<file path="config.mk">
export PLATFORM = asap7
export DESIGN_NAME = seq_mag_comp_flat
export DESIGN_NICKNAME = d
export VERILOG_FILES = /design/src/rtl/seq_mag_comp_if.sv /design/src/rtl/seq_mag_comp.sv /design/src/flat_wrapper.sv
export SDC_FILE = /design/constraint.sdc
export NUM_CORES = 1
export LEC_CHECK = 0
export ABC_AREA = 0
export BUFFER_PORTS_ARGS = -buffer_cell BUFx4_ASAP7_75t_R
export CORE_MARGIN = 1
export CORE_UTILIZATION = 40
export CORNER = TC
export DETAILED_ROUTE_END_ITERATION = 8
export GPL_TIMING_DRIVEN = 1
export HOLD_SLACK_MARGIN = 10.0
export PLACE_DENSITY_LB_ADDON = 0.3
export SETUP_SLACK_MARGIN = 40.0
export SLEW_MARGIN = 5
export SYNTH_ARGS = -nofsm -noshare
export SYNTH_HDL_FRONTEND = slang
export SYNTH_SLANG_ARGS = --single-unit
</file>
<file path="constraint.sdc">
# times in ps, capacitances in fF
create_clock -name clk -period 710 [get_ports clk]
set_input_delay 35.5 -clock clk [delete_from_list [all_inputs] [get_ports clk]]
set_output_delay 35.5 -clock clk [all_outputs]
set_load 0.5 [all_outputs]
</file>
<file path="src/rtl/seq_mag_comp_if.sv">
// Start/busy/done handshake and result bundle for the chunked magnitude comparator.
interface seq_mag_comp_if #(
  parameter int WIDTH = 8
);
  logic             start;
  logic [WIDTH-1:0] a;
  logic [WIDTH-1:0] b;
  logic             signed_mode;
  logic             busy;
  logic             done;
  logic             yg;
  logic             yl;
  logic             ye;

  modport master (
    output start, a, b, signed_mode,
    input  busy, done, yg, yl, ye
  );

  modport slave (
    input  start, a, b, signed_mode,
    output busy, done, yg, yl, ye
  );
endinterface

</file>
<file path="src/rtl/seq_mag_comp.sv">
// Multi-cycle magnitude comparator: CHUNK bits per cycle, MSB chunk first.
// state | meaning
// IDLE  | waiting for start; operands latched on acceptance
// BUSY  | comparing one chunk per edge
// DONE  | one-cycle done pulse; yg/yl/ye just updated
module seq_mag_comp #(
  parameter int WIDTH      = 8,
  parameter int CHUNK      = 2,
  parameter int EARLY_EXIT = 1
) (
  input logic          clk,
  input logic          rst_n,
  seq_mag_comp_if.slave bus
);
  localparam int NCH = WIDTH / CHUNK;
  localparam int CW  = (NCH > 1) ? $clog2(NCH) : 1;

  localparam logic [1:0] IDLE = 2'd0;
  localparam logic [1:0] BUSY = 2'd1;
  localparam logic [1:0] DONE = 2'd2;

  generate
    if (WIDTH < 1 || CHUNK < 1 || CHUNK > WIDTH || (WIDTH % CHUNK) != 0) begin : g_bad_param
      $error("seq_mag_comp: illegal WIDTH/CHUNK combination");
    end
  endgenerate

  logic [1:0]       state;
  logic [WIDTH-1:0] a_q;
  logic [WIDTH-1:0] b_q;
  logic [CW-1:0]    cnt;
  logic             dec_g;
  logic             dec_l;
  logic             yg_q;
  logic             yl_q;
  logic             ye_q;

  logic [WIDTH-1:0] msb_flip;
  logic [CHUNK-1:0] chunk_a;
  logic [CHUNK-1:0] chunk_b;
  logic             decided;
  logic             new_g;
  logic             new_l;
  logic             last;
  logic             early_hit;

  // Flipping the sign bit maps two's-complement order onto unsigned order.
  assign msb_flip = WIDTH'(bus.signed_mode) << (WIDTH - 1);

  // Operand regs shift left each cycle so the active chunk is always on top.
  always_comb begin
    chunk_a   = a_q[WIDTH-1 -: CHUNK];
    chunk_b   = b_q[WIDTH-1 -: CHUNK];
    decided   = dec_g | dec_l;
    new_g     = decided ? dec_g : (chunk_a > chunk_b);
    new_l     = decided ? dec_l : (chunk_a < chunk_b);
    last      = (cnt == CW'(NCH - 1));
    early_hit = (EARLY_EXIT != 0) && !decided && (chunk_a != chunk_b);
  end

  always_ff @(posedge clk or negedge rst_n) begin
    if (!rst_n) begin
      state <= IDLE;
      a_q   <= '0;
      b_q   <= '0;
      cnt   <= '0;
      dec_g <= 1'b0;
      dec_l <= 1'b0;
      yg_q  <= 1'b0;
      yl_q  <= 1'b0;
      ye_q  <= 1'b0;
    end else begin
      case (state)
        IDLE: begin
          if (bus.start) begin
            a_q   <= bus.a ^ msb_flip;
            b_q   <= bus.b ^ msb_flip;
            cnt   <= '0;
            dec_g <= 1'b0;
            dec_l <= 1'b0;
            state <= BUSY;
          end
        end
        BUSY: begin
          if (last || early_hit) begin
            yg_q  <= new_g;
            yl_q  <= new_l;
            ye_q  <= ~(new_g | new_l);
            state <= DONE;
          end else begin
            cnt   <= cnt + CW'(1);
            dec_g <= new_g;
            dec_l <= new_l;
            a_q   <= a_q << CHUNK;
            b_q   <= b_q << CHUNK;
          end
        end
        DONE:    state <= IDLE;
        default: state <= IDLE;
      endcase
    end
  end

  assign bus.busy = (state != IDLE);
  assign bus.done = (state == DONE);
  assign bus.yg   = yg_q;
  assign bus.yl   = yl_q;
  assign bus.ye   = ye_q;
endmodule
</file>
<file path="src/flat_wrapper.sv">
// flat-port wrapper written by rule: the top's interface ports become plain ports
module seq_mag_comp_flat 
#(
  parameter int WIDTH      = 8,
  parameter int CHUNK      = 2,
  parameter int EARLY_EXIT = 1
)
  (clk, rst_n, bus_start, bus_a, bus_b, bus_signed_mode, bus_busy, bus_done, bus_yg, bus_yl, bus_ye);
  seq_mag_comp_if #(.WIDTH(WIDTH)) bus_i ();
  input logic clk;
  input logic rst_n;
  input wire logic [$bits(bus_i.start)-1:0] bus_start;
  input wire logic [$bits(bus_i.a)-1:0] bus_a;
  input wire logic [$bits(bus_i.b)-1:0] bus_b;
  input wire logic [$bits(bus_i.signed_mode)-1:0] bus_signed_mode;
  output wire logic [$bits(bus_i.busy)-1:0] bus_busy;
  output wire logic [$bits(bus_i.done)-1:0] bus_done;
  output wire logic [$bits(bus_i.yg)-1:0] bus_yg;
  output wire logic [$bits(bus_i.yl)-1:0] bus_yl;
  output wire logic [$bits(bus_i.ye)-1:0] bus_ye;
  assign bus_i.start = bus_start;
  assign bus_i.a = bus_a;
  assign bus_i.b = bus_b;
  assign bus_i.signed_mode = bus_signed_mode;
  assign bus_busy = bus_i.busy;
  assign bus_done = bus_i.done;
  assign bus_yg = bus_i.yg;
  assign bus_yl = bus_i.yl;
  assign bus_ye = bus_i.ye;
  seq_mag_comp #(.WIDTH(WIDTH), .CHUNK(CHUNK), .EARLY_EXIT(EARLY_EXIT)) u_core (.clk(clk), .rst_n(rst_n), .bus(bus_i));
endmodule
</file>
==> results of run 1 <==
final cells by class:
cell class                      instances  area [um2]
Fill cell                             296        26.6
Multi-Input combinational cell         97        10.9
Sequential cell                        25        9.48
Timing Repair Buffer                   30        2.89
Tap cell                               54        1.57
Tie cell                               25        1.09
Inverter                               22       0.962
Clock buffer                            4       0.423
power groups by stage:
stage | logic [uW] | clock network (uW) | registers [uW]
6_report | 133 | 22.8 | 77.8
5_1_grt | 140 | 24.4 | 79.1
4_1_cts | 133 | 23.2 | 78.0
3_5_place_dp | 132 | 0 | 79.5
3_3_place_gp | 132 | 0 | 79.4
2_1_floorplan | 126 | 0 | 74.2
layer usage:
| layer | wire [um] | GRT usage |
|---|---|---|
| M2 | 148 | 0.119 |
| M3 | 194 | 0.117 |
| M4 | 23 | 0.0177 |
| M5 | 16 | 0.0204 |
| M6 | 0 | 0 |
| M7 | 0 | 0 |
through the flow:
step            util  worst slack, ps  std cells
3_5_place_dp   0.491              368        247
4_1_cts        0.507              360        257
2_1_floorplan      -              466        176
5_1_grt        0.507              348        257
3_3_place_gp   0.491              374        247
6_report       0.507              361        257
cell usage after synthesis, drive strengths merged:
cell type,count
INV,22
OR2,2
OA211,2
BUF,7
NAND3,1
AO211,3
TIEHI,1
DFFASRHQN,25
OR3,2
AND3,13
NOR2,2
AND4,1
XOR2,2
OR4,6
NAND2,2
OA21,21
OAI21,5
XNOR2,2
AO32,2
AND2,9
AO22,4
AO21,7
OA31,3
AOI21,8
cells by family (layout without fill, tap and decap cells):
family,after synthesis,after routing
AO/OA/AOI/OAI,55,55
other,1,25
buffers and inverters,29,56
flip-flops,25,25
AND/OR/NAND/NOR,38,38
XOR/XNOR,4,4
worst register-to-register path: cells and delay by family (launching register included):
family                 cells  stage delay (ps)
and+or+nand+nor            1               43
AOI/OAI and AO/OA          2              108
DFF                        1              130
buffers and inverters      1               67
state kept, by name (all words and copies together), names as in the netlist:
register,flops
u_core.a_q,8
u_core.b_q,8
u_core.cnt,2
u_core.state,2
u_core.bus.ye,1
u_core.bus.yg,1
u_core.bus.yl,1
u_core.dec_g,1
u_core.dec_l,1
worst max-delay path by stage:
stage / slack [ps] / from / to / depth (start not counted)
final: 361 / u_core.state[1]$_DFFE_PN0P_ / bus_done / 3
after global routing: 348 / u_core.state[1]$_DFFE_PN0P_ / bus_done / 3
after CTS: 360 / u_core.state[1]$_DFFE_PN0P_ / bus_done / 3
after detailed placement: 368 / u_core.state[1]$_DFFE_PN0P_ / u_core.a_q[5]$_DFFE_PN0P_ / 4
after global placement: 374 / u_core.state[1]$_DFFE_PN0P_ / u_core.a_q[7]$_DFFE_PN0P_ / 4
after floorplan: 466 / u_core.state[1]$_DFFE_PN0P_ / u_core.a_q[4]$_DFFE_PN0P_ / 5
repair_timing:
item	in CTS	in global routing
hold endpoints to repair	29	0
hold buffers	6	0
endpoints found under the setup margin	0	0
==> results.py, run 1 <==
metrics = {
    "run_status": {
        "status": "completed",
    },
    "synthesis": {
        "post-synth-top-area-fraction": 0.429,
        "synth_compound_area_frac": 0.300,
        "synth-warning-count": 1,
        "synthSimpleGateAreaFrac": 0.167,
        "synth.yosys.seq_area_share": 0.429,
        "ys_top_cells_by_area": "DFFASRHQNx1 (43%), OA21x2 (9.7%), AND3x1 (5.1%), INVx1 (4.4%), AOI21x1 (4.2%)",
        "synth-xor-area-share": 0.0290,
        "netlist-cell-type-count": 26,
        "synth_area_leader_cell": "DFFASRHQNx1",
        "syn-cell-area_um2": 22.1,
        "cells_after_synth": 152,
        "dominant_combinational_cell_family_by_area_after_synthesis": "compound AO/OA/AOI/OAI gates",
        "avgSynthCellArea_um2": 0.145,
        "synth_adder_area_share": 0,
        "yosys_register_bits": 25,
    },
    "worst_hold_path": {
        "hp-class": "input pin to flop",
        "holdPathEnd": "u_core.a_q[5]$_DFFE_PN0P_",
        "hold_start": "bus_a[5]",
        "holdPathStages": 4,
    },
    "timing": {
        "fin_tns_setup_ps": 0,
        "fmax_mhz": 2870,
        "fin_worst_skew_ps": 5.60,
        "final-max-slew-violation-count": 0,
        "setup_viol": 0,
        "layout_worst_path_cycle_share": 0.492,
        "min_period_ps": 349,
        "grt_setup_unrepaired": "no",
        "report.final.hold_viol_count": 0,
        "tightestPinTransition_ps": 166,
        "slew_headroom": 0.480,
        "timing.hold.ws_ps": 18.9,
    },
    "setup_path": {
        "critPathArrivalTime_ps": 313,
        "cp_max_fo": 21,
        "data_required_time_at_the_worst_endpoint_ps": 675,
        "timing.rr.start": "u_core.state[1]$_DFFE_PN0P_",
        "timing.critical_path.to_type": "output port",
        "rr_worst_depth": 4,
        "crit_type": "flop to output port",
        "critPathMaxStageDelay_ps": 135,
        "cells_traversed_along_the_worst_timing_path": "INVx1, AND2x2, BUFx4",
        "reg2reg_slack_ps": 362,
        "crit-reg2reg-capture": "u_core.a_q[2]$_DFFE_PN0P_",
        "critical_path.startpoint_type": "flop",
        "critical-path-slowest-cell": "DFFASRHQNx1",
        "critical_path_buf_inv_count": 2,
        "path_delay_family": "flip-flops",
    },
    "global_route": {
        "grt_pass1_vias": 1518,
        "grt_overflow_total": 0,
        "grt_pass1_wl_um": 640,
        "track_usage": 0.0566,
        "grt_start_max_net_pins": 26,
    },
    "place": {
        "place.gp.congestion": 0.501,
        "placed_cell_area_um2": 26.5,
        "place_hpwl_um": 292,
        "numPortBuffers": 24,
    },
    "final_layout": {
        "num_antenna_cells": 0,
        "flow.area_growth_from_synthesis_pct": 23.9,
        "layout.cells.most_common_list": "DFFASRHQNx1 (25), TIEHIx1 (25), BUFx4 (24)",
        "drive_gt1_frac": 0.394,
        "stdcell_area_um2": 27.4,
        "final_nets": 224,
    },
    "power_and_ir_drop": {
        "comb_power_share": 0.569,
        "p_sw_uw": 92.0,
        "switching_share": 0.394,
        "share_seq_of_total_power": 0.334,
        "peakVddDrop_uv": 1650,
        "power_density_nw_per_um2": 8530,
        "power.clock.fraction": 0.098,
        "report.power.total_uw": 233,
        "leakagePower_uw": 0.0179,
        "p_int_uw": 141,
    },
    "floorplan": {
        "design.die.area_um2": 88.9,
        "top_level_ports": 25,
        "start_util": 0.410,
        "placementRows": 27,
        "fp.dieH_um": 9.43,
        "floorplan.die.width_um": 9.43,
        "fp.coreArea_um2": 53.9,
    },
    "clock_tree": {
        "cts_root_buffer": "BUFx2",
        "cts_post_setup_buffers_inserted": 0,
        "clock_tree_from_tritoncts": "built",
        "cts_htree_levels": 1,
        "cts_resized": 0,
        "worstSkewPairLatency_ps": 51,
        "clk_pin_slew_ps": 43,
        "cts.sink_count": 25,
        "clock_tree.buffer_depth": 2,
        "cts_buffers": 3,
    },
    "route": {
        "drt.antenna.violating_nets": 0,
        "initialDrtViolationCount": 64,
        "drc_errors": 0,
        "detailedRoute.firstPassIterationCount": 3,
        "routedWlPerCell_um": 1.49,
        "num_vias": 1511,
        "routed_wirelength_um": 382,
        "vias_per_cell": 5.88,
    },
    "flow_run": {
        "timing.max_cap.violations": 0,
    },
}
Power figures use the tool's default switching activity.
==> run 2: changes to the inputs <==
Clock period 710 ps to 360 ps, I/O delays scaled along.
==> results.py, run 2 (same netlist as run 1, synthesis figures left out) <==
metrics = {
    "timing": {
        "grt_setup_unrepaired": "no",
        "layout_worst_path_cycle_share": 0.787,
        "report.final.hold_viol_count": 0,
        "fin_worst_skew_ps": 4.40,
        "min_period_ps": 283,
        "fin_tns_setup_ps": 0,
        "setup_viol": 0,
        "slew_headroom": 0.634,
        "final-max-slew-violation-count": 0,
        "fmax_mhz": 3530,
        "tightestPinTransition_ps": 117,
    },
    "clock_tree": {
        "clock_tree_from_tritoncts": "built",
        "clk_pin_slew_ps": 41,
        "cts_post_setup_buffers_inserted": 0,
        "cts_resized": 0,
        "cts.sink_count": 25,
        "clock_tree.buffer_depth": 2,
        "worstSkewPairLatency_ps": 49,
        "cts_root_buffer": "BUFx2",
        "cts-hold-fix-buffers": 15,
        "cts_buffers": 3,
        "cts_htree_levels": 1,
    },
    "final_layout": {
        "final.fill_count": 321,
        "layout.cells.most_common_list": "DFFASRHQNx1 (25), TIEHIx1 (25), BUFx4 (24)",
        "final_nets": 235,
        "top_regs": "u_core.a_q: 8 flops, u_core.b_q: 8 flops",
        "drive_gt1_frac": 0.425,
        "flow.area_growth_from_synthesis_pct": 27.1,
        "num_antenna_cells": 0,
        "stdcell_area_um2": 28.1,
    },
    "route": {
        "vias_per_cell": 6.03,
        "routed-wl-m3_um": 195,
        "routed_wirelength_um": 399,
        "detail_route.wirelength.m2_um": 159,
        "num_vias": 1617,
        "detailedRoute.firstPassIterationCount": 2,
        "route.m4.wl_um": 28,
        "drc_errors": 0,
        "routedWlPerCell_um": 1.49,
        "drt.antenna.violating_nets": 0,
        "initialDrtViolationCount": 38,
    },
    "global_route": {
        "grt_overflow_total": 0,
        "grt_pass1_vias": 1498,
        "track_usage": 0.0588,
        "grt_pass1_wl_um": 665,
        "grt_start_max_net_pins": 26,
    },
    "worst_hold_path": {
        "hp-class": "input pin to asynchronous set/reset pin",
    },
    "setup_path": {
        "path_delay_family": "compound AO/OA/AOI/OAI gates",
        "reg2reg_slack_ps": 77,
        "critPathMaxStageDelay_ps": 92,
        "critical_path.startpoint_type": "flop",
        "timing.critical_path.to_type": "flop",
        "data_required_time_at_the_worst_endpoint_ps": 408,
        "crit-reg2reg-capture": "u_core.b_q[3]$_DFFE_PN0P_",
        "crit_type": "flop to flop",
        "critical-path-slowest-cell": "DFFASRHQNx1",
        "cp_max_fo": 13,
        "critPathArrivalTime_ps": 331,
        "timing.rr.start": "u_core.state[1]$_DFFE_PN0P_",
        "critical_path_buf_inv_count": 1,
        "cells_traversed_along_the_worst_timing_path": "INVx1, OA31x2, NOR2x2, OA21x2",
        "rr_worst_depth": 4,
        "worstSetupPathDepth": 4,
    },
    "floorplan": {
        "top_level_ports": 25,
        "start_util": 0.410,
        "design.die.area_um2": 88.9,
        "fp.dieH_um": 9.43,
        "floorplan.die.width_um": 9.43,
        "fp.coreArea_um2": 53.9,
        "placementRows": 27,
    },
    "run_status": {
        "status": "completed",
    },
    "place": {
        "place_hpwl_um": 297,
        "placed_cell_area_um2": 26.7,
        "numPortBuffers": 24,
        "place.gp.congestion": 0.495,
    },
    "power_and_ir_drop": {
        "peakVddDrop_uv": 3270,
        "power_density_nw_per_um2": 16200,
        "leakagePower_uw": 0.0185,
    },
    "flow_run": {
        "timing.max_cap.violations": 0,
    },
}
==> run 2: cell types whose count changed in the layout (fill, tap and decap cells not counted) <==
cell	change
BUFx3	+2
BUFx10	-1
BUFx2	+10
==> run 2: area by class of cell <==
cell class                 instances  area, um2  share of cell area
tap                               54       1.57              0.0561
clock buffer                       4      0.292              0.0104
sequential                        25       9.48               0.338
multi-input combinational         97       10.9               0.390
tie                               25       1.09              0.0390
timing repair buffer              41       3.72               0.132
inverter                          22      0.962              0.0343
==> run 2: how the worst max path moves through the flow <==
stage | startpoint | endpoint
floorplan | u_core.state[1]$_DFFE_PN0P_ | u_core.a_q[4]$_DFFE_PN0P_
global placement | u_core.state[0]$_DFFE_PN0P_ | u_core.b_q[3]$_DFFE_PN0P_
detailed placement | u_core.state[1]$_DFFE_PN0P_ | u_core.a_q[6]$_DFFE_PN0P_
CTS | u_core.state[0]$_DFFE_PN0P_ | u_core.b_q[3]$_DFFE_PN0P_
global route | u_core.state[0]$_DFFE_PN0P_ | u_core.b_q[3]$_DFFE_PN0P_
finish | u_core.state[1]$_DFFE_PN0P_ | u_core.b_q[3]$_DFFE_PN0P_
==> run 2: stage by stage <==
step / utilization / hold slack [ps] / total power [uW] / std cells / setup slack, ps
after floorplan: - / -3.16 / 395 / 176 / 116
final: 0.520 / 13.6 / 455 / 268 / 76.8
after global placement: 0.495 / 32.3 / 419 / 249 / 84.2
after detailed placement: 0.495 / 32.6 / 421 / 249 / 81.6
after CTS: 0.520 / 13.4 / 457 / 268 / 79.1
after global routing: 0.520 / 12.2 / 475 / 268 / 66.5
==> run 2: where the power goes <==
group	internal (uW)	switching [uW]	leakage, uW
sequential	126	19.2	0.00434
combinational	136	139	0.0139
clock	11.4	23.9	0.000273
==> run 2: per-layer routing <==
layer | track usage | share of wire | vias to the layer above
M1 | - | - | 624
M2 | 0.131 | 0.40 | 905
M3 | 0.116 | 0.49 | 69
M4 | 0.0172 | 0.070 | 19
M5 | 0.0224 | 0.040 | 0
M6 | 0 | 0 | 0
M7 | 0 | 0 | -
==> run 2: worst register-to-register path: stages (launching register included) <==
cell and delay, ps:
DFFASRHQNx1 92, INVx1 44, OA31x2 62, NOR2x2 45
OA21x2 38
==> run 3: changes to the inputs <==
Settings changed: ABC_AREA 0 to 1.
Clock period 360 ps to 270 ps, I/O delays scaled along.
==> results.py, run 3 <==
metrics = {
    "run_status": {
        "status": "completed",
    },
    "power_and_ir_drop": {
        "p_sw_uw": 392,
        "power.clock.fraction": 0.075,
        "share_seq_of_total_power": 0.242,
        "p_int_uw": 437,
        "switching_share": 0.473,
        "leakagePower_uw": 0.0228,
        "power_density_nw_per_um2": 25700,
        "peakVddDrop_uv": 5290,
        "comb_power_share": 0.683,
    },
    "place": {
        "place.gp.congestion": 0.517,
        "numPortBuffers": 24,
        "placed_cell_area_um2": 28.6,
        "place_inst": 276,
        "post-place-ws_ps": 17.8,
        "place_hpwl_um": 303,
    },
    "timing": {
        "grt_setup_unrepaired": "yes",
        "report.final.hold_viol_count": 0,
        "fmax_mhz": 4240,
        "setup_viol": 0,
        "fin_tns_setup_ps": 0,
        "layout_worst_path_cycle_share": 0.874,
        "min_period_ps": 236,
        "fin_worst_skew_ps": 5.26,
        "final-max-slew-violation-count": 0,
        "tightestPinTransition_ps": 113,
        "slew_headroom": 0.648,
        "setup_slack_ps": 33.9,
    },
    "floorplan": {
        "fp.coreArea_um2": 58.0,
        "start_util": 0.409,
        "top_level_ports": 25,
        "placementRows": 28,
        "floorplan.die.width_um": 9.70,
        "design.die.area_um2": 94.0,
        "fp.dieH_um": 9.70,
    },
    "worst_hold_path": {
        "hold_start": "bus_b[4]",
        "hp-class": "input pin to flop",
        "holdPathStages": 5,
        "holdPathEnd": "u_core.b_q[4]$_DFFE_PN0P_",
    },
    "global_route": {
        "grt_overflow_total": 0,
        "grt_start_max_net_pins": 26,
        "grt_pass1_vias": 1662,
        "track_usage": 0.0577,
        "grt_pass1_wl_um": 714,
    },
    "route": {
        "routed_wirelength_um": 432,
        "initialDrtViolationCount": 23,
        "vias_per_cell": 5.44,
        "routed-wl-m3_um": 233,
        "num_vias": 1691,
        "routedWlPerCell_um": 1.39,
        "drc_errors": 0,
        "route.m4.wl_um": 27,
        "detailedRoute.firstPassIterationCount": 3,
        "drt.antenna.violating_nets": 0,
        "detail_route.wirelength.m2_um": 156,
    },
    "synthesis": {
        "cells_after_synth": 173,
        "synth.yosys.seq_area_share": 0.400,
        "ys_top_cells_by_area": "DFFASRHQNx1 (40%), OAI21x1 (11%), NAND2x1 (8.9%), NAND2x2 (8.6%), NOR2x1 (5.2%)",
        "asyncSetResetFlopFracSynth": 1.00,
        "yosys_register_bits": 25,
        "synthFlopType": "DFFASRHQNx1",
        "netlist-cell-type-count": 21,
        "yosysMostFrequentCell": "DFFASRHQNx1",
        "synth-warning-count": 1,
        "avgSynthCellArea_um2": 0.137,
        "synth_top_cells_by_count": "DFFASRHQNx1 (25), NAND2x1 (24), INVx1 (23), OAI21x1 (23)",
        "syn-cell-area_um2": 23.7,
        "synth_area_leader_cell": "DFFASRHQNx1",
        "post-synth-top-area-fraction": 0.400,
    },
    "setup_path": {
        "cells_traversed_along_the_worst_timing_path": "INVx2, NOR2x1, INVx2, NOR2x1, AOI21x1, BUFx6f, NAND2x1, NAND2x2",
        "crit_type": "flop to flop",
        "path_delay_family": "flip-flops",
        "critical_path.startpoint_type": "flop",
        "timing.critical_path.to_type": "flop",
        "critPathMaxStageDelay_ps": 78,
        "timing.rr.start": "u_core.state[1]$_DFFE_PN0P_",
        "cp_max_fo": 5,
        "data_required_time_at_the_worst_endpoint_ps": 307,
        "critical_path_buf_inv_count": 3,
        "reg2reg_slack_ps": 34,
        "critical-path-slowest-cell": "DFFASRHQNx1",
        "rr_worst_depth": 8,
        "crit-reg2reg-capture": "u_core.b_q[3]$_DFFE_PN0P_",
        "critPathArrivalTime_ps": 273,
    },
    "final_layout": {
        "layout.cells.most_common_list": "DFFASRHQNx1 (25), TIEHIx1 (25), BUFx2 (24), BUFx4 (24), OAI21x1 (23)",
        "fin_cells": 311,
        "drive_gt1_frac": 0.384,
        "top_regs": "u_core.a_q: 8 flops, u_core.b_q: 8 flops",
        "num_antenna_cells": 0,
        "stdcell_area_um2": 32.3,
        "final_nets": 276,
        "flow.area_growth_from_synthesis_pct": 36.4,
    },
    "clock_tree": {
        "clock_tree.buffer_depth": 2,
        "cts_root_buffer": "BUFx2",
        "clk_pin_slew_ps": 46,
        "cts_buffers": 3,
        "cts_htree_levels": 1,
        "worstSkewPairLatency_ps": 52,
        "cts.sink_count": 25,
        "clock_tree_from_tritoncts": "built",
    },
    "flow_run": {
        "timing.max_cap.violations": 0,
    },
}
run 3: cell count changes after synthesis, sizes merged, moves of 3 or more:
cell   before  now
OR4         6    0
OAI21       5   23
AO21        7   13
AND2        9    1
INV        22   26
OA31        3    0
AO211       3    0
AO22        4    0
NOR2        2   15
AND3       13    9
NAND2       2   38
OA21       21    2
run 3: repair_timing:
| action | 4_1_cts | 5_1_grt |
|---|---|---|
| endpoints found under the setup margin | 22 | 23 |
| setup buffers | 6 | 3 |
| hold buffers | 21 | 0 |
| gates cloned | 0 | 1 |
| pin swaps | 1 | 11 |
| endpoints found under the hold margin | 39 | 0 |
| gates resized for setup | 9 | 15 |
run 3: final cells by class:
type                       count  area, um2
clock buffer                   4      0.423
fill                         334       25.7
inverter                      26       1.30
multi-input combinational    114       12.6
sequential                    25       9.48
tap                           56       1.63
tie                           25       1.09
timing repair buffer          61       5.79
run 3: stage by stage:
stage,utilization,hold WS (ps),power [uW]
global placement,0.493,28.1,677
global route,0.557,12.5,861
detailed placement,0.493,27.6,681
CTS,0.542,13.2,781
floorplan,-,-7.66,623
finish,0.557,13.3,829
run 3: how the worst max path moves through the flow:
stage                     slack [ps]                         to  depth (start not counted)                   startpoint
after CTS                         36  u_core.b_q[0]$_DFFE_PN0P_                          8  u_core.state[1]$_DFFE_PN0P_
after detailed placement          18  u_core.a_q[0]$_DFFE_PN0P_                          6    u_core.a_q[7]$_DFFE_PN0P_
after global routing              25  u_core.b_q[3]$_DFFE_PN0P_                          8  u_core.state[1]$_DFFE_PN0P_
final                             34  u_core.b_q[3]$_DFFE_PN0P_                          8  u_core.state[1]$_DFFE_PN0P_
after global placement            23  u_core.b_q[0]$_DFFE_PN0P_                          6    u_core.a_q[6]$_DFFE_PN0P_
after floorplan                   28  u_core.a_q[7]$_DFFE_PN0P_                          6    u_core.a_q[7]$_DFFE_PN0P_
run 3: routing by layer:
metal | global-route usage | vias to the layer above | part of all wire
M7 | 0 | - | 0
M5 | 0.0193 | 0 | 0.032
M6 | 0 | 0 | 0
M4 | 0.0173 | 14 | 0.063
M3 | 0.124 | 67 | 0.54
M1 | - | 675 | -
M2 | 0.119 | 935 | 0.36
run 3: cells by family after synthesis:
group,after synthesis,synth area share
other,1,0.00185
AOI/OAI and AO/OA,45,0.206
buffers and inverters,33,0.0812
and+or+nand+nor,63,0.270
xor gates and xnor gates,6,0.0418
DFF,25,0.400
run 3: power groups by stage:
stage                     Combinational (uW)  Sequential (uW)  Clock (uW)
after floorplan                          418              205           0
after global placement                   471              206           0
after detailed placement                 473              208           0
after CTS                                517              201        62.7
after global routing                     592              203        65.3
final                                    566              200        62.5
run 3: worst reg2reg max path: stages, from the launching register on:
cell	delay, ps
DFFASRHQNx1	78
INVx2	13
NOR2x1	14
INVx2	14
NOR2x1	15
AOI21x1	29
BUFx6f	30
NAND2x1	16
NAND2x2	13
